## config.mk

```make
export PLATFORM = asap7
export DESIGN_NAME = regfile_wb_arbiter_flat
export DESIGN_NICKNAME = d
export VERILOG_FILES = /design/src/rtl/regfile_wb_arbiter_if.sv /design/src/rtl/regfile_wb_arbiter.sv /design/src/flat_wrapper.sv
export SDC_FILE = /design/constraint.sdc
export NUM_CORES = 1
export LEC_CHECK = 0
export BUFFER_PORTS_ARGS = -buffer_cell BUFx4_ASAP7_75t_R
export CAP_MARGIN = 5
export CORE_MARGIN = 1.2
export CORE_UTILIZATION = 40
export CORNER = TC
export DETAILED_ROUTE_END_ITERATION = 8
export PLACE_DENSITY = 0.6
export REMOVE_ABC_BUFFERS = 1
export SYNTH_ARGS = -nofsm -noshare
export SYNTH_HDL_FRONTEND = slang
export SYNTH_SLANG_ARGS = --single-unit
```

## constraint.sdc

```tcl
# times in ps, capacitances in fF
create_clock -name clk -period 297 [get_ports clk]
set_clock_uncertainty 20 [all_clocks]
set_input_delay 0 -clock clk [delete_from_list [all_inputs] [get_ports clk]]
set_output_delay 0 -clock clk [all_outputs]
set_load 2 [all_outputs]
```

## src/rtl/regfile_wb_arbiter_if.sv

```systemverilog
// Bundles the signals between regfile_wb_arbiter and the parties around it:
// the pipeline writeback stage, the long-latency unit, the issue-stage
// scoreboard queries and the register-file write port.
//   master : the requesters and consumers around the arbiter
//   slave  : the arbiter itself
interface regfile_wb_arbiter_if #(
    parameter int unsigned XLEN = 32,
    parameter int unsigned NREG = 32
);
    localparam int unsigned AW = $clog2(NREG);

    // Writeback stage request (no backpressure)
    logic            wb_valid;
    logic [AW-1:0]   wb_addr;
    logic [XLEN-1:0] wb_data;
    // Long-latency request, held stable until accepted
    logic            ll_valid;
    logic [AW-1:0]   ll_addr;
    logic [XLEN-1:0] ll_data;
    logic            ll_ready;
    // Scoreboard set and queries
    logic            sb_set;
    logic [AW-1:0]   sb_addr;
    logic [AW-1:0]   chk_a1;
    logic [AW-1:0]   chk_a2;
    logic            busy1;
    logic            busy2;
    // Pipeline hold request and protocol error flag
    logic            pipe_stall;
    logic            err_stall_viol;
    // Register-file write port
    logic            rf_we;
    logic [AW-1:0]   rf_a3;
    logic [XLEN-1:0] rf_wd3;

    modport master (
        output wb_valid, wb_addr, wb_data,
        output ll_valid, ll_addr, ll_data,
        input  ll_ready,
        output sb_set, sb_addr, chk_a1, chk_a2,
        input  busy1, busy2,
        input  pipe_stall, err_stall_viol,
        input  rf_we, rf_a3, rf_wd3
    );

    modport slave (
        input  wb_valid, wb_addr, wb_data,
        input  ll_valid, ll_addr, ll_data,
        output ll_ready,
        input  sb_set, sb_addr, chk_a1, chk_a2,
        output busy1, busy2,
        output pipe_stall, err_stall_viol,
        output rf_we, rf_a3, rf_wd3
    );
endinterface

```

## src/rtl/regfile_wb_arbiter.sv

```systemverilog
// Shares the single register-file write port between the in-order WB stage
// (always highest priority) and a long-latency unit. Keeps a busy scoreboard
// of pending long-latency destinations and stalls the pipeline when the
// long-latency requester has been refused STARVE_MAX cycles in a row.
// Ports:
//   clk   : clock, rising edge
//   reset : asynchronous active-low reset
//   bus   : regfile_wb_arbiter_if slave modport (WB/LL requests, ll_ready,
//           scoreboard set/query, pipe_stall, err_stall_viol, rf write port)
module regfile_wb_arbiter #(
    parameter int unsigned XLEN       = 32,
    parameter int unsigned NREG       = 32,
    parameter int unsigned STARVE_MAX = 4
) (
    input logic                 clk,
    input logic                 reset,
    regfile_wb_arbiter_if.slave bus
);
    localparam int unsigned AW        = $clog2(NREG);
    localparam logic [3:0]  StarveMax = 4'(STARVE_MAX);

    typedef enum logic [1:0] {StIdle, StWait, StForce} state_e;

    state_e          state_q;
    logic [3:0]      cnt_q;
    logic            pipe_stall_q;
    logic            err_q;
    logic            rf_we_q;
    logic [AW-1:0]   rf_a3_q;
    logic [XLEN-1:0] rf_wd3_q;
    logic [NREG-1:0] busy_q, busy_d;

    logic       ll_ready;
    logic       ll_hs;
    logic       ll_refused;
    logic [3:0] cnt_inc;

    // LL is accepted whenever WB is silent; held low while in reset.
    assign ll_ready   = reset & ~bus.wb_valid;
    assign ll_hs      = bus.ll_valid & ll_ready;
    assign ll_refused = bus.ll_valid & ~ll_ready;
    assign cnt_inc    = cnt_q + 4'd1;

    assign bus.ll_ready       = ll_ready;
    assign bus.pipe_stall     = pipe_stall_q;
    assign bus.err_stall_viol = err_q;
    assign bus.rf_we          = rf_we_q;
    assign bus.rf_a3          = rf_a3_q;
    assign bus.rf_wd3         = rf_wd3_q;
    assign bus.busy1          = (bus.chk_a1 != '0) & busy_q[bus.chk_a1];
    assign bus.busy2          = (bus.chk_a2 != '0) & busy_q[bus.chk_a2];

    // Clear for the accepted LL destination first, then set, so a same-cycle
    // set of the same register leaves it busy.
    always_comb begin
        busy_d = busy_q;
        if (ll_hs) begin
            busy_d[bus.ll_addr] = 1'b0;
        end
        if (bus.sb_set && (bus.sb_addr != '0)) begin
            busy_d[bus.sb_addr] = 1'b1;
        end
    end

    // Write port, scoreboard and sticky protocol error.
    always_ff @(posedge clk or negedge reset) begin
        if (!reset) begin
            rf_we_q  <= 1'b0;
            rf_a3_q  <= '0;
            rf_wd3_q <= '0;
            busy_q   <= '0;
            err_q    <= 1'b0;
        end else begin
            busy_q <= busy_d;
            err_q  <= err_q | (bus.wb_valid & pipe_stall_q);
            if (bus.wb_valid) begin
                rf_we_q  <= (bus.wb_addr != '0);
                rf_a3_q  <= bus.wb_addr;
                rf_wd3_q <= bus.wb_data;
            end else if (ll_hs) begin
                rf_we_q  <= (bus.ll_addr != '0);
                rf_a3_q  <= bus.ll_addr;
                rf_wd3_q <= bus.ll_data;
            end else begin
                rf_we_q <= 1'b0;
            end
        end
    end

    // Starvation FSM; cnt_q counts consecutive refused LL cycles.
    always_ff @(posedge clk or negedge reset) begin
        if (!reset) begin
            state_q      <= StIdle;
            cnt_q        <= '0;
            pipe_stall_q <= 1'b0;
        end else begin
            unique case (state_q)
                StIdle: begin
                    if (ll_refused) begin
                        cnt_q <= 4'd1;
                        if (StarveMax == 4'd1) begin
                            state_q      <= StForce;
                            pipe_stall_q <= 1'b1;
                        end else begin
                            state_q <= StWait;
                        end
                    end
                end
                StWait: begin
                    // Dropping ll_valid here is illegal; recover to idle.
                    if (!bus.ll_valid || ll_hs) begin
                        state_q <= StIdle;
                        cnt_q   <= '0;
                    end else begin
                        cnt_q <= cnt_inc;
                        if (cnt_inc == StarveMax) begin
                            state_q      <= StForce;
                            pipe_stall_q <= 1'b1;
                        end
                    end
                end
                StForce: begin
                    // A WB write here still wins; err_q records the violation.
                    if (!bus.ll_valid || ll_hs) begin
                        state_q      <= StIdle;
                        cnt_q        <= '0;
                        pipe_stall_q <= 1'b0;
                    end
                end
                default: begin
                    state_q      <= StIdle;
                    cnt_q        <= '0;
                    pipe_stall_q <= 1'b0;
                end
            endcase
        end
    end
endmodule

```

## src/flat_wrapper.sv

```systemverilog
// flat-port wrapper written by rule: the top's interface ports become plain ports
module regfile_wb_arbiter_flat 
#(
    parameter int unsigned XLEN       = 32,
    parameter int unsigned NREG       = 32,
    parameter int unsigned STARVE_MAX = 4
)
  (clk, reset, bus_wb_valid, bus_wb_addr, bus_wb_data, bus_ll_valid, bus_ll_addr, bus_ll_data, bus_ll_ready, bus_sb_set, bus_sb_addr, bus_chk_a1, bus_chk_a2, bus_busy1, bus_busy2, bus_pipe_stall, bus_err_stall_viol, bus_rf_we, bus_rf_a3, bus_rf_wd3);
  regfile_wb_arbiter_if #(.XLEN(XLEN), .NREG(NREG)) bus_i ();
  input logic clk;
  input logic reset;
  input wire logic [$bits(bus_i.wb_valid)-1:0] bus_wb_valid;
  input wire logic [$bits(bus_i.wb_addr)-1:0] bus_wb_addr;
  input wire logic [$bits(bus_i.wb_data)-1:0] bus_wb_data;
  input wire logic [$bits(bus_i.ll_valid)-1:0] bus_ll_valid;
  input wire logic [$bits(bus_i.ll_addr)-1:0] bus_ll_addr;
  input wire logic [$bits(bus_i.ll_data)-1:0] bus_ll_data;
  output wire logic [$bits(bus_i.ll_ready)-1:0] bus_ll_ready;
  input wire logic [$bits(bus_i.sb_set)-1:0] bus_sb_set;
  input wire logic [$bits(bus_i.sb_addr)-1:0] bus_sb_addr;
  input wire logic [$bits(bus_i.chk_a1)-1:0] bus_chk_a1;
  input wire logic [$bits(bus_i.chk_a2)-1:0] bus_chk_a2;
  output wire logic [$bits(bus_i.busy1)-1:0] bus_busy1;
  output wire logic [$bits(bus_i.busy2)-1:0] bus_busy2;
  output wire logic [$bits(bus_i.pipe_stall)-1:0] bus_pipe_stall;
  output wire logic [$bits(bus_i.err_stall_viol)-1:0] bus_err_stall_viol;
  output wire logic [$bits(bus_i.rf_we)-1:0] bus_rf_we;
  output wire logic [$bits(bus_i.rf_a3)-1:0] bus_rf_a3;
  output wire logic [$bits(bus_i.rf_wd3)-1:0] bus_rf_wd3;
  assign bus_i.wb_valid = bus_wb_valid;
  assign bus_i.wb_addr = bus_wb_addr;
  assign bus_i.wb_data = bus_wb_data;
  assign bus_i.ll_valid = bus_ll_valid;
  assign bus_i.ll_addr = bus_ll_addr;
  assign bus_i.ll_data = bus_ll_data;
  assign bus_ll_ready = bus_i.ll_ready;
  assign bus_i.sb_set = bus_sb_set;
  assign bus_i.sb_addr = bus_sb_addr;
  assign bus_i.chk_a1 = bus_chk_a1;
  assign bus_i.chk_a2 = bus_chk_a2;
  assign bus_busy1 = bus_i.busy1;
  assign bus_busy2 = bus_i.busy2;
  assign bus_pipe_stall = bus_i.pipe_stall;
  assign bus_err_stall_viol = bus_i.err_stall_viol;
  assign bus_rf_we = bus_i.rf_we;
  assign bus_rf_a3 = bus_i.rf_a3;
  assign bus_rf_wd3 = bus_i.rf_wd3;
  regfile_wb_arbiter #(.XLEN(XLEN), .NREG(NREG), .STARVE_MAX(STARVE_MAX)) u_core (.clk(clk), .reset(reset), .bus(bus_i));
endmodule
```

======== After elaboration in Yosys (flattened, before gate mapping) ========
Index checks and enable logic that the tools add are counted.
word-level totals
  flip-flop bits (word level) ............. 78
  output and inout bits ................... 43
  word-level logic and storage cells ...... 80
  memories kept ........................... 0
  latch bits .............................. 0
  input bits .............................. 94
  ROM bits ................................ 0
  bits in writable memories ............... 0
operators by class
  bitwise gates (word level) .............. 13
  order comparisons ....................... 6
  mux-type cells .......................... 29
  equality and inequality tests ........... 8
  add/subtract/negate cells ............... 1
  reduce and logical (&&, ||, !) cells .... 15
  shifts and indexed selects .............. 0
  multiply operators ...................... 0
  divide/modulo/power cells ............... 0
operators with widths
  operator             number
  $mux 32              4
  $and 32x32->32       1
  $not 32->32          1
  $or 32x32->32        1
  $reduce_bool 5->1    5
  $lt 5x6->1 const B   4
  $mux 4               3
  $pmux 4 s3           1
  $bmux 1 s5           2
  $demux 1 s5          2
  $ge 5x1->1 const B   2
  $mux 5               2
  $mux 1               9
  $mux 2               4
  $and 1x1->1          6
  $ne 2x1->1 const B   3
  $pmux 2 s3           1
  $add 4x1->4 const B  1
  $eq 4x3->1 const B   1
  $reduce_and 4->1     1
  $logic_and 1x1->1    3
  $ne 3x1->1 const B   1
  $not 1->1            3
  $pmux 1 s3           1
  other kinds (10)     10

======== Depth between registers and ports, before layout ========
Gate-level depths: netlist of run 1.
  depth in word-level cells ............... 9
  mapped depth ............................ 7
  gate-level depth less buffers ........... 5

======== Least setup slack after synthesis of run 1 ========
OpenSTA, ideal clock, no wires.
  kind .................................... flip-flop to output port
  start ................................... reg u_core.busy_q[18]
  end ..................................... out bus_busy1
  stages on the path, launching flop included .. 6
  arrival time ............................ 209.0 ps
  path slack .............................. 68.0 ps
  buffers on the path ..................... 0
  data required time ...................... 277.0 ps
  cells stage by stage .................... DFFASRHQNx1 -> NAND2x1 -> OA211x2 -> AO21x1 -> OA211x2 -> OR4x2
on the way
  cells in the longest elaborated chain, start to end .. 3
RTL lines
  element                       line                      text
  start, declared               regfile_wb_arbiter.sv:31  logic [NREG-1:0] busy_q, busy_d;
  start signal, assigned        regfile_wb_arbiter.sv:74  busy_q <= busy_d;
  $bmux 1 s5                    regfile_wb_arbiter.sv:50  assign bus.busy1 = (bus.chk_a1 != '0) & busy_q[bus.chk_a1];
  $mux 1 (not written as such)  regfile_wb_arbiter.sv:50
  $and 1x1->1                   regfile_wb_arbiter.sv:50
  end, declared                 flat_wrapper.sv:23        output wire logic [$bits(bus_i.busy1)-1:0] bus_busy1;
Every way passes these cells. The select of a mux whose other input is x is not followed.

======== Final worst setup path of run 1 ========
  start ................................... reg u_core.busy_q[23]
  end ..................................... out bus_busy1
Same word-level chain as after synthesis.

==> results of run 1 <==
[report_power, final]
group	switching (mW)	internal, mW
clock	0.103	0.0769
sequential	0.0255	0.312
combinational	0.145	0.204
total	0.273	0.593
[path summary, 6_finish.rpt]
check	slack, ps	from	cells after the start	endpoint
max	-23	u_core.busy_q[23]	6	bus_busy1
min	2	bus_ll_addr[3]	5	u_core.busy_q[26]
max reg2reg	62	u_core.cnt_q[1]	4	u_core.state_q[1]
min reg2reg	44	u_core.cnt_q[2]	1	u_core.cnt_q[2]
max in group asynchronous	168	reset	5	u_core.busy_q[4]
min in group asynchronous	3	reset	6	u_core.bus.rf_wd3[31]
[synth_stat cells]
| library cell | count |
|---|---|
| AO221x1 | 2 |
| BUFx3 | 8 |
| AND3x1 | 17 |
| AND2x4 | 2 |
| NAND2x1 | 34 |
| AOI211x1 | 2 |
| OA21x2 | 48 |
| BUFx2 | 20 |
| AO21x1 | 50 |
| INVx2 | 1 |
| BUFx6f | 5 |
| AND2x2 | 82 |
| OR4x1 | 1 |
| TIEHIx1 | 1 |
| OR4x2 | 2 |
| INVx1 | 84 |
| AND5x1 | 3 |
| OR5x1 | 1 |
| DFFASRHQNx1 | 78 |
| OR3x1 | 64 |
| OAI21x1 | 28 |
| AO32x1 | 2 |
| OA211x2 | 21 |
| AND3x2 | 1 |
| AOI22x1 | 3 |
| OAI22x1 | 3 |
| NOR2x1 | 7 |
| AND4x1 | 5 |
[per-stage QoR]
| stage | hold slack (ps) | instance area, sq um | instances | power (mW) |
|---|---|---|---|---|
| CTS | -8.668 | 105.0 | 1052 | 0.8486 |
| finish | 2.410 | 109.1 | 1108 | 0.8655 |
| detailed placement | -13.60 | 90.47 | 860 | 0.6227 |
| floorplan | -41.16 | 73.00 | 619 | 0.5137 |
| global placement | -14.12 | 90.47 | 860 | 0.6203 |
| global route | 0.4544 | 109.1 | 1108 | 0.8959 |
[kinds of logic after synthesis]
family	share of synthesized area (%)
AOI/OAI and AO/OA	23.08
buffers and inverters	9.127
DFF	40.77
other	0.06031
and+or+nand+nor	26.96
[cells in the final DEF (no fill, tap or decap)]
cell	count
OAI21x1	28
AO21x1	50
AO221x1	2
INVx1	84
DFFASRHQNx1	78
AND5x1	3
AND3x2	1
TIEHIx1	78
BUFx4	143
AND4x1	5
AND2x4	2
OR4x1	1
AO32x1	2
AND3x1	17
OA211x2	21
OAI22x1	3
OA21x2	48
AOI211x1	2
AOI22x1	3
BUFx10	1
BUFx2	235
OR4x2	2
OR5x1	1
INVx2	1
NAND2x1	34
BUFx3	7
BUFx6f	4
AND2x2	82
OR3x1	64
INVx4	1
NOR2x1	7
[metal layers]
metal / vias up / share of wire (%) / global-route usage (%)
M1: 2700 / - / -
M2: 3783 / 35 / 20.97
M3: 413 / 49 / 20.56
M4: 70 / 13 / 5.207
M5: 0 / 3.0 / 2.563
M6: 0 / 0 / 0
M7: - / 0 / 0
[flip-flops by register name, indices dropped and copies added, names as in the netlist]
signal / cells
u_core.busy_q: 32
u_core.bus.rf_we: 1
u_core.bus.rf_a3: 5
u_core.bus.pipe_stall: 1
u_core.state_q: 2
u_core.bus.rf_wd3: 32
u_core.cnt_q: 4
u_core.bus.err_stall_viol: 1
[repair_timing]
item / 4_1_cts / 5_1_grt
setup buffers: 2 / 0
pin swaps: 6 / 6
hold buffers: 177 / 56
endpoints found under the hold margin: 104 / 31
resized for setup: 4 / 0
setup endpoints to repair: 2 / 2
[critical path: stages (launching register included)]
cell,delay (ps)
DFFASRHQNx1,72
NAND2x1,12
OA211x2,36
AO21x1,22
OA211x2,30
OR4x2,44
BUFx6f,19
[area by class of cell]
type	count	area share, %
clock inverter	1	0.08020
clock buffer	12	1.163
tap	98	2.620
sequential	78	27.11
tie	78	3.128
inverter	85	3.422
multi-input combinational	378	33.27
timing repair buffer	378	29.21
==> metrics, run 1 <==
Seq cells post-synth=78; DR iter-0 viols=96; Final ANT Viol Nets=0; Mapped Avg Cell Area=0.1261 sq um; worst-path maximum fanout=3; min Tclk post-route=320.2 ps; first-pass GRT wire length=3.233 mm; TritonRoute pass-1 iters=4; Area Growth Syn to Fin=50.40%; post-synthesis instance total=575; starting density of the core=40.93%; CTS H-tree depth=3; failing checks=negative setup slack; Post-DP HPWL=1.461 mm; Reg area=29.57 sq um; setup violators final=2; routed wl M4=263 um; Synth cell types=28; Setup TNS Final=-46.33 ps; vias in the first global route=6,551; gr usage total=10.09%; CP Class=reg2out; n_diodes=0; Worst-path clk slew=24 ps; I/O Buffers=136; Max IR drop VDD=2.452 mV; routed length per instance=1.895 um; Layout fillers=965; nature of the critical path endpoint=primary output; clock latency on the worst-skew pair=63 ps; leading area contributor after synthesis=DFFASRHQNx1; synth warn=1; P_leak=88.08 nW; die width=15.86 um; Max Fclk=3.123 GHz; Root Driver=BUFx4; die area=251.7 sq um; CP Data Required Time=277 ps; clk buf depth=2; CTS tree=built; status=finished, violations left; fin util=61.56%; TritonCTS Buffers=9; Layout Nets=1,102; Worst Max-Slew Pin Slew=232.5 ps; placer congestion estimate=0.5630; Pwr Density=7935 mW/mm^2; HP Class=in2reg; RSZ-0062 raised after global routing=true; slew margin rel.=27.35%; Routed M2 length=744 um; row cnt=49; post-synthesis sequential area ratio=40.77%; clk sink count=78; M3 wire len=1.028 mm; post-synth design cell area=72.52 sq um; critical path arrival=300 ps; Multi-input gate area=36.29 sq um; PnR worst setup slack=-23.21 ps; drt total wl=2.100 mm; fraction of layout cells with a size suffix above 1=54.26%; max_cap viols=0; I/O pins=137; Post-Place Setup Slack=38.20 ps; largest net degree at the start of global routing=71; startpoint types=register; Max Transition Viols Final=0; core area=177.2 sq um; Die Y=15.86 um; vias post-DR=6,966; area share of the largest cell type after synthesis=40.77%; DR DRC count=0; Hold Fails Final Rpt=0; vias per std cell=6.287; Final period util=107.8%; Synth area leaders=DFFASRHQNx1 (41%), AND2x2 (9.9%), OR3x1 (7.7%); remaining global-route overflow=0
No activity file was read; power rests on OpenSTA's default activity.
==> run 2, diff against run 1 <==
--- a/config.mk
+++ b/config.mk
@@ -10,6 +10,7 @@
 export CORE_MARGIN = 1.2
 export CORE_UTILIZATION = 40
 export CORNER = TC
+export CTS_BUF_LIST = BUFx8_ASAP7_75t_R BUFx16f_ASAP7_75t_R
 export DETAILED_ROUTE_END_ITERATION = 8
 export PLACE_DENSITY = 0.6
 export REMOVE_ABC_BUFFERS = 1
==> metrics, run 2 (synthesis gave the netlist of run 1 again) <==
largest net degree at the start of global routing=71 (unchanged); status=finished, violations left; placer congestion estimate=0.5630 (unchanged); slew margin rel.=26.13% (-1.2 points); clock latency on the worst-skew pair=54 ps (-9 ps); failing checks=negative setup slack; routed length per instance=1.949 um (+2.8%); CP max stage delay=69 ps (-2 ps); TritonCTS Buffers=9 (unchanged); CP Data Required Time=277 ps (about the same); startpoint types=register; Post-DP HPWL=1.461 mm (unchanged); Max Fclk=3.250 GHz (+4.1%); RSZ-0062 raised after global routing=true; first-pass GRT wire length=3.166 mm (-2.1%); critical path arrival=288 ps (-13 ps); Worst Max-Slew Pin Slew=236.4 ps (+3.897 ps); I/O pins=137 (unchanged); Slowest cell on crit path=DFFASRHQNx1; nature of the critical path endpoint=primary output; cell repeated most along the worst path=OA211x2; P_leak=82.52 nW (-6.3%); Layout Nets=1,016 (-7.8%); DR iter-0 viols=118 (+23%); Area Growth Syn to Fin=42.40%; max_cap viols=0 (unchanged); worst-path maximum fanout=3 (unchanged); vias per std cell=6.300 (+0.21%); remaining global-route overflow=0 (unchanged); Hold Fails Final Rpt=0 (unchanged); fraction of layout cells with a size suffix above 1=49.78% (-4.5 points); vias in the first global route=6,403 (-2.3%); CP Class=reg2out; gr usage total=9.909% (-0.18 points); fin util=58.29% (-3.3 points); Die Y=15.86 um (unchanged); CTS H-tree depth=3 (unchanged); I/O Buffers=136 (unchanged); clk buf depth=2 (unchanged); PnR worst setup slack=-10.66 ps (+12.55 ps); vias post-DR=6,439 (-7.6%); starting density of the core=40.93% (unchanged); leading cell types in the layout, fill and taps excluded=BUFx2 (146), BUFx4 (134), INVx1 (86); Root Driver=BUFx8; DR DRC count=0 (unchanged); Max Transition Viols Final=0 (unchanged); drt total wl=1.992 mm (-5.1%); CTS tree=built; Final period util=103.6% (-4.2 points); Pwr Density=8470 mW/mm^2 (+6.7%); Final ANT Viol Nets=0 (unchanged); clk sink count=78 (unchanged); die width=15.86 um (unchanged); Worst-path clk slew=16 ps (-7 ps); Post-Place Setup Slack=38.20 ps (unchanged); critical path, cell by cell=NAND2x1 -> OA211x2 -> AO21x1 -> OA211x2 -> OR4x2 -> BUFx6f; Max IR drop VDD=2.605 mV (+6.2%); row cnt=49 (unchanged); min Tclk post-route=307.7 ps (-12.55 ps); most common cell after layout, fill and taps aside=BUFx2; HP Class=in2reg; FF-to-FF path depth=4 (unchanged); setup violators final=2 (unchanged); n_diodes=0 (unchanged); die area=251.7 sq um (unchanged); TritonRoute pass-1 iters=5 (+1); hold path depth=5 (unchanged); core area=177.2 sq um (unchanged)
[run 2: cell count changes in the layout (fill, tap and decap cells not counted)]
cell and delta:
BUFx2 -89, BUFx4 -9, BUFx8 +9, INVx1 +2, BUFx10 -1, BUFx3 +1, INVx2 +1
[run 2: final cells by class]
class | count | area [sq um]
clock buffers | 9 | 1.575
clock inverters | 4 | 0.2333
fillers | 964 | 73.91
inverters | 85 | 3.732
multi-input cells | 378 | 36.29
flip-flops and latches | 78 | 29.57
well taps | 98 | 2.858
tie cells | 78 | 3.412
repair buffers | 292 | 25.60
[run 2: critical path, delay by kind of cell, from the launching register on]
kind            cells  cell delay [ps]
compound gates      3               89
flops               1               69
simple gates        2               56
buf+inv             1               19
[run 2: report_power, final]
group          internal (mW)  total, mW  switching (mW)
logic                  0.185      0.322           0.137
clock network          0.107      0.214           0.107
registers              0.314      0.339          0.0254
total                  0.605      0.875           0.270
[run 2: per-layer routing]
metal | wire (um) | up-vias | track usage, %
M7 | 0 | - | 0
M6 | 0 | 0 | 0
M5 | 65 | 0 | 2.662
M4 | 252 | 67 | 5.175
M3 | 952 | 367 | 19.88
M2 | 722 | 3477 | 20.80
M1 | - | 2528 | -
[run 2: what timing repair did]
| item | CTS | global route |
|---|---|---|
| setup buffers | 2 | 1 |
| gates resized for setup | 4 | 0 |
| setup endpoints to repair | 2 | 2 |
| hold buffers | 146 | 0 |
| hold endpoints to repair | 83 | 0 |
| pin swaps | 8 | 5 |
[run 2: per-stage QoR]
step | std cells | power [mW] | setup TNS (ps) | area [sq um] | hold WS, ps
4_1_cts | 1021 | 0.8765 | -22.30 | 103.2 | 1.497
2_1_floorplan | 619 | 0.5137 | 0 | 73.00 | -41.16
3_5_place_dp | 860 | 0.6227 | 0 | 90.47 | -13.60
5_1_grt | 1022 | 0.9055 | -34.28 | 103.3 | 1.211
3_3_place_gp | 860 | 0.6203 | 0 | 90.47 | -14.12
6_report | 1022 | 0.8747 | -21.09 | 103.3 | 3.261
[run 2: path summary, 6_finish.rpt]
| check | from | to | slack [ps] |
|---|---|---|---|
| max | u_core.busy_q[23] | bus_busy2 | -11 |
| min | bus_wb_data[2] | u_core.bus.rf_wd3[2] | 3 |
| max reg2reg | u_core.cnt_q[1] | u_core.state_q[1] | 64 |
| min reg2reg | u_core.busy_q[29] | u_core.busy_q[29] | 39 |
| max in group asynchronous | reset | u_core.busy_q[25] | 156 |
| min in group asynchronous | reset | u_core.bus.err_stall_viol | 17 |
==> run 3, diff against run 2 <==
--- a/config.mk
+++ b/config.mk
@@ -12,7 +12,7 @@
 export CORNER = TC
 export CTS_BUF_LIST = BUFx8_ASAP7_75t_R BUFx16f_ASAP7_75t_R
 export DETAILED_ROUTE_END_ITERATION = 8
-export PLACE_DENSITY = 0.6
+export PLACE_DENSITY = 0.62
 export REMOVE_ABC_BUFFERS = 1
 export SYNTH_ARGS = -nofsm -noshare
 export SYNTH_HDL_FRONTEND = slang
==> constraint.sdc (replaced) <==
# times in ps, capacitances in fF
create_clock -name clk -period 260 [get_ports clk]
set_clock_uncertainty 20 [all_clocks]
set_input_delay 0 -clock clk [delete_from_list [all_inputs] [get_ports clk]]
set_output_delay 0 -clock clk [all_outputs]
set_load 2 [all_outputs]
==> metrics, run 3 (synthesis gave the netlist of run 1 again) <==
capture point of the worst reg-to-reg path=u_core.state_q[1]; Final ANT Viol Nets=0 (unchanged); HP Start=bus_wb_data[23]; Max Fclk=3.229 GHz; Routed M2 length=715 um (-0.97%); gr usage total=9.954% (+0.044 points); failing checks=negative setup slack; RR Startpoint=u_core.cnt_q[1]; P_leak=83.28 nW (+0.91%); clk buf depth=2 (unchanged); die width=15.86 um (unchanged); remaining global-route overflow=0 (unchanged); drt total wl=2.008 mm (+0.80%); Final Instance Area=103.9 sq um (+0.62%); DR iter-0 viols=175 (+48%); CP Class=reg2out; Max Transition Viols Final=0 (unchanged); Pwr Density=9931 mW/mm^2 (+17%); max_cap viols=0 (unchanged); Min Hold Slack=3.455 ps (+0.1939 ps); leading cell types in the layout, fill and taps excluded=BUFx2 (148), BUFx4 (134), INVx1 (84); clock latency on the worst-skew pair=55 ps (about the same); Hold Fails Final Rpt=0 (unchanged); first-pass GRT wire length=3.178 mm (+0.38%); Layout fillers=974 (+1.0%); startpoint types=register; status=finished, violations left; Final Power=1.032 mW (+18%); placer congestion estimate=0.5818 (+3.3%); Die Y=15.86 um (unchanged); row cnt=49 (unchanged); die area=251.7 sq um (unchanged); worst-path maximum fanout=3 (unchanged); most common cell after layout, fill and taps aside=BUFx2; CTS tree=built; vias post-DR=6,567 (+2.0%); Worst-path clk slew=16 ps (about the same); crit path launch=u_core.busy_q[18]; end of the critical path=bus_busy2; CP Data Required Time=240 ps (-37 ps); critical path arrival=290 ps (+2 ps); TritonRoute pass-1 iters=6 (+1); nature of the critical path endpoint=primary output; largest net degree at the start of global routing=72 (+1.4%); vias in the first global route=6,325 (-1.2%); Final period util=119.1%; CTS H-tree depth=3 (unchanged); Root Driver=BUFx8; RSZ-0062 raised after global routing=true; DP Area=90.67 sq um (+0.23%); fraction of layout cells with a size suffix above 1=50.32% (+0.54 points); Area Growth Syn to Fin=43.29%; min Tclk post-route=309.7 ps; clk sink count=78 (unchanged); vias per std cell=6.388 (+1.4%); PnR worst setup slack=-49.67 ps (-39.01 ps); slew margin rel.=50.16% (+24 points); Worst Max-Slew Pin Slew=159.5 ps (-76.88 ps); I/O pins=137 (unchanged); DR DRC count=0 (unchanged); FF-to-FF path depth=4 (unchanged); M3 wire len=949 um (-0.32%); routed wl M4=285 um (+13%); starting density of the core=40.93% (unchanged); n_diodes=0 (unchanged); Max IR drop VDD=2.937 mV (+13%); setup violators final=2 (unchanged); hold path depth=5 (unchanged); Layout Nets=1,020 (+0.39%); Post-DP HPWL=1.467 mm (+0.42%); r2r setup slk=26 ps (-38 ps); I/O Buffers=136 (unchanged); routed length per instance=1.953 um (+0.21%); TritonCTS Buffers=9 (unchanged); HP Class=in2reg; core area=177.2 sq um (unchanged)
run 3: cell count changes in the layout (fill, tap and decap cells not counted):
| cell | before | now |
|---|---|---|
| INVx3 | 0 | 2 |
| INVx2 | 2 | 3 |
| BUFx3 | 8 | 11 |
| INVx4 | 1 | 0 |
| BUFx6f | 4 | 3 |
| BUFx8 | 9 | 11 |
| INVx1 | 86 | 84 |
| BUFx2 | 146 | 148 |
run 3: worst min path at each step:
| stage | slack (ps) | endpoint |
|---|---|---|
| after detailed placement | -15 | u_core.bus.rf_we |
| after CTS | 1 | u_core.bus.rf_wd3[23] |
| final | 3 | u_core.bus.rf_wd3[23] |
| after floorplan | -41 | u_core.bus.err_stall_viol |
| after global placement | -15 | u_core.bus.rf_we |
| after global routing | 1 | u_core.bus.rf_wd3[23] |
run 3: timing repair:
item                                    in CTS  in global routing
setup buffers                                2                  0
pin swaps                                    6                  2
endpoints found under the setup margin       2                  2
resized for setup                            4                  0
cloned                                       0                  0
hold endpoints to repair                   152                  0
hold buffers                               148                  0
run 3: metrics by stage:
stage / std cells / setup slack [ps] / setup TNS (ps) / util (%)
6_report: 1028 / -49.67 / -97.96 / 58.65
3_3_place_gp: 863 / 3.058 / 0 / 51.18
4_1_cts: 1028 / -49.15 / -97.30 / 58.65
3_5_place_dp: 863 / 1.017 / 0 / 51.18
5_1_grt: 1028 / -54.86 / -108.7 / 58.65
2_1_floorplan: 619 / 8.999 / 0 / -
run 3: layer usage:
layer	vias to the layer above	share of wire [%]	GRT usage, %
M2	3540	36	21.48
M4	77	14	5.585
M1	2538	-	-
M6	0	0	0
M5	0	2.9	2.333
M7	-	0	0
M3	412	47	19.43
run 3: worst max-delay path, cell delays in order (launching register included):
cell,delay (ps)
DFFASRHQNx1,68
NAND2x1,13
OA211x2,38
AO21x1,22
OA211x2,30
OR4x2,45
BUFx6f,20
run 3: where the power goes:
part	total, mW	internal [mW]	switching (mW)
clock	0.276	0.148	0.128
sequential	0.387	0.358	0.0293
combinational	0.369	0.211	0.157
run 3: cell type report:
type                    count  area [sq um]  area share (%)
multi-input cells         378         36.29           34.92
flip-flops and latches     78         29.57           28.46
repair buffers            296         25.86           24.89
inverters                  85         3.732           3.592
tie cells                  78         3.412           3.283
well taps                  98         2.858           2.750
clock buffers              11         1.925           1.852
clock inverters             4        0.2624          0.2526
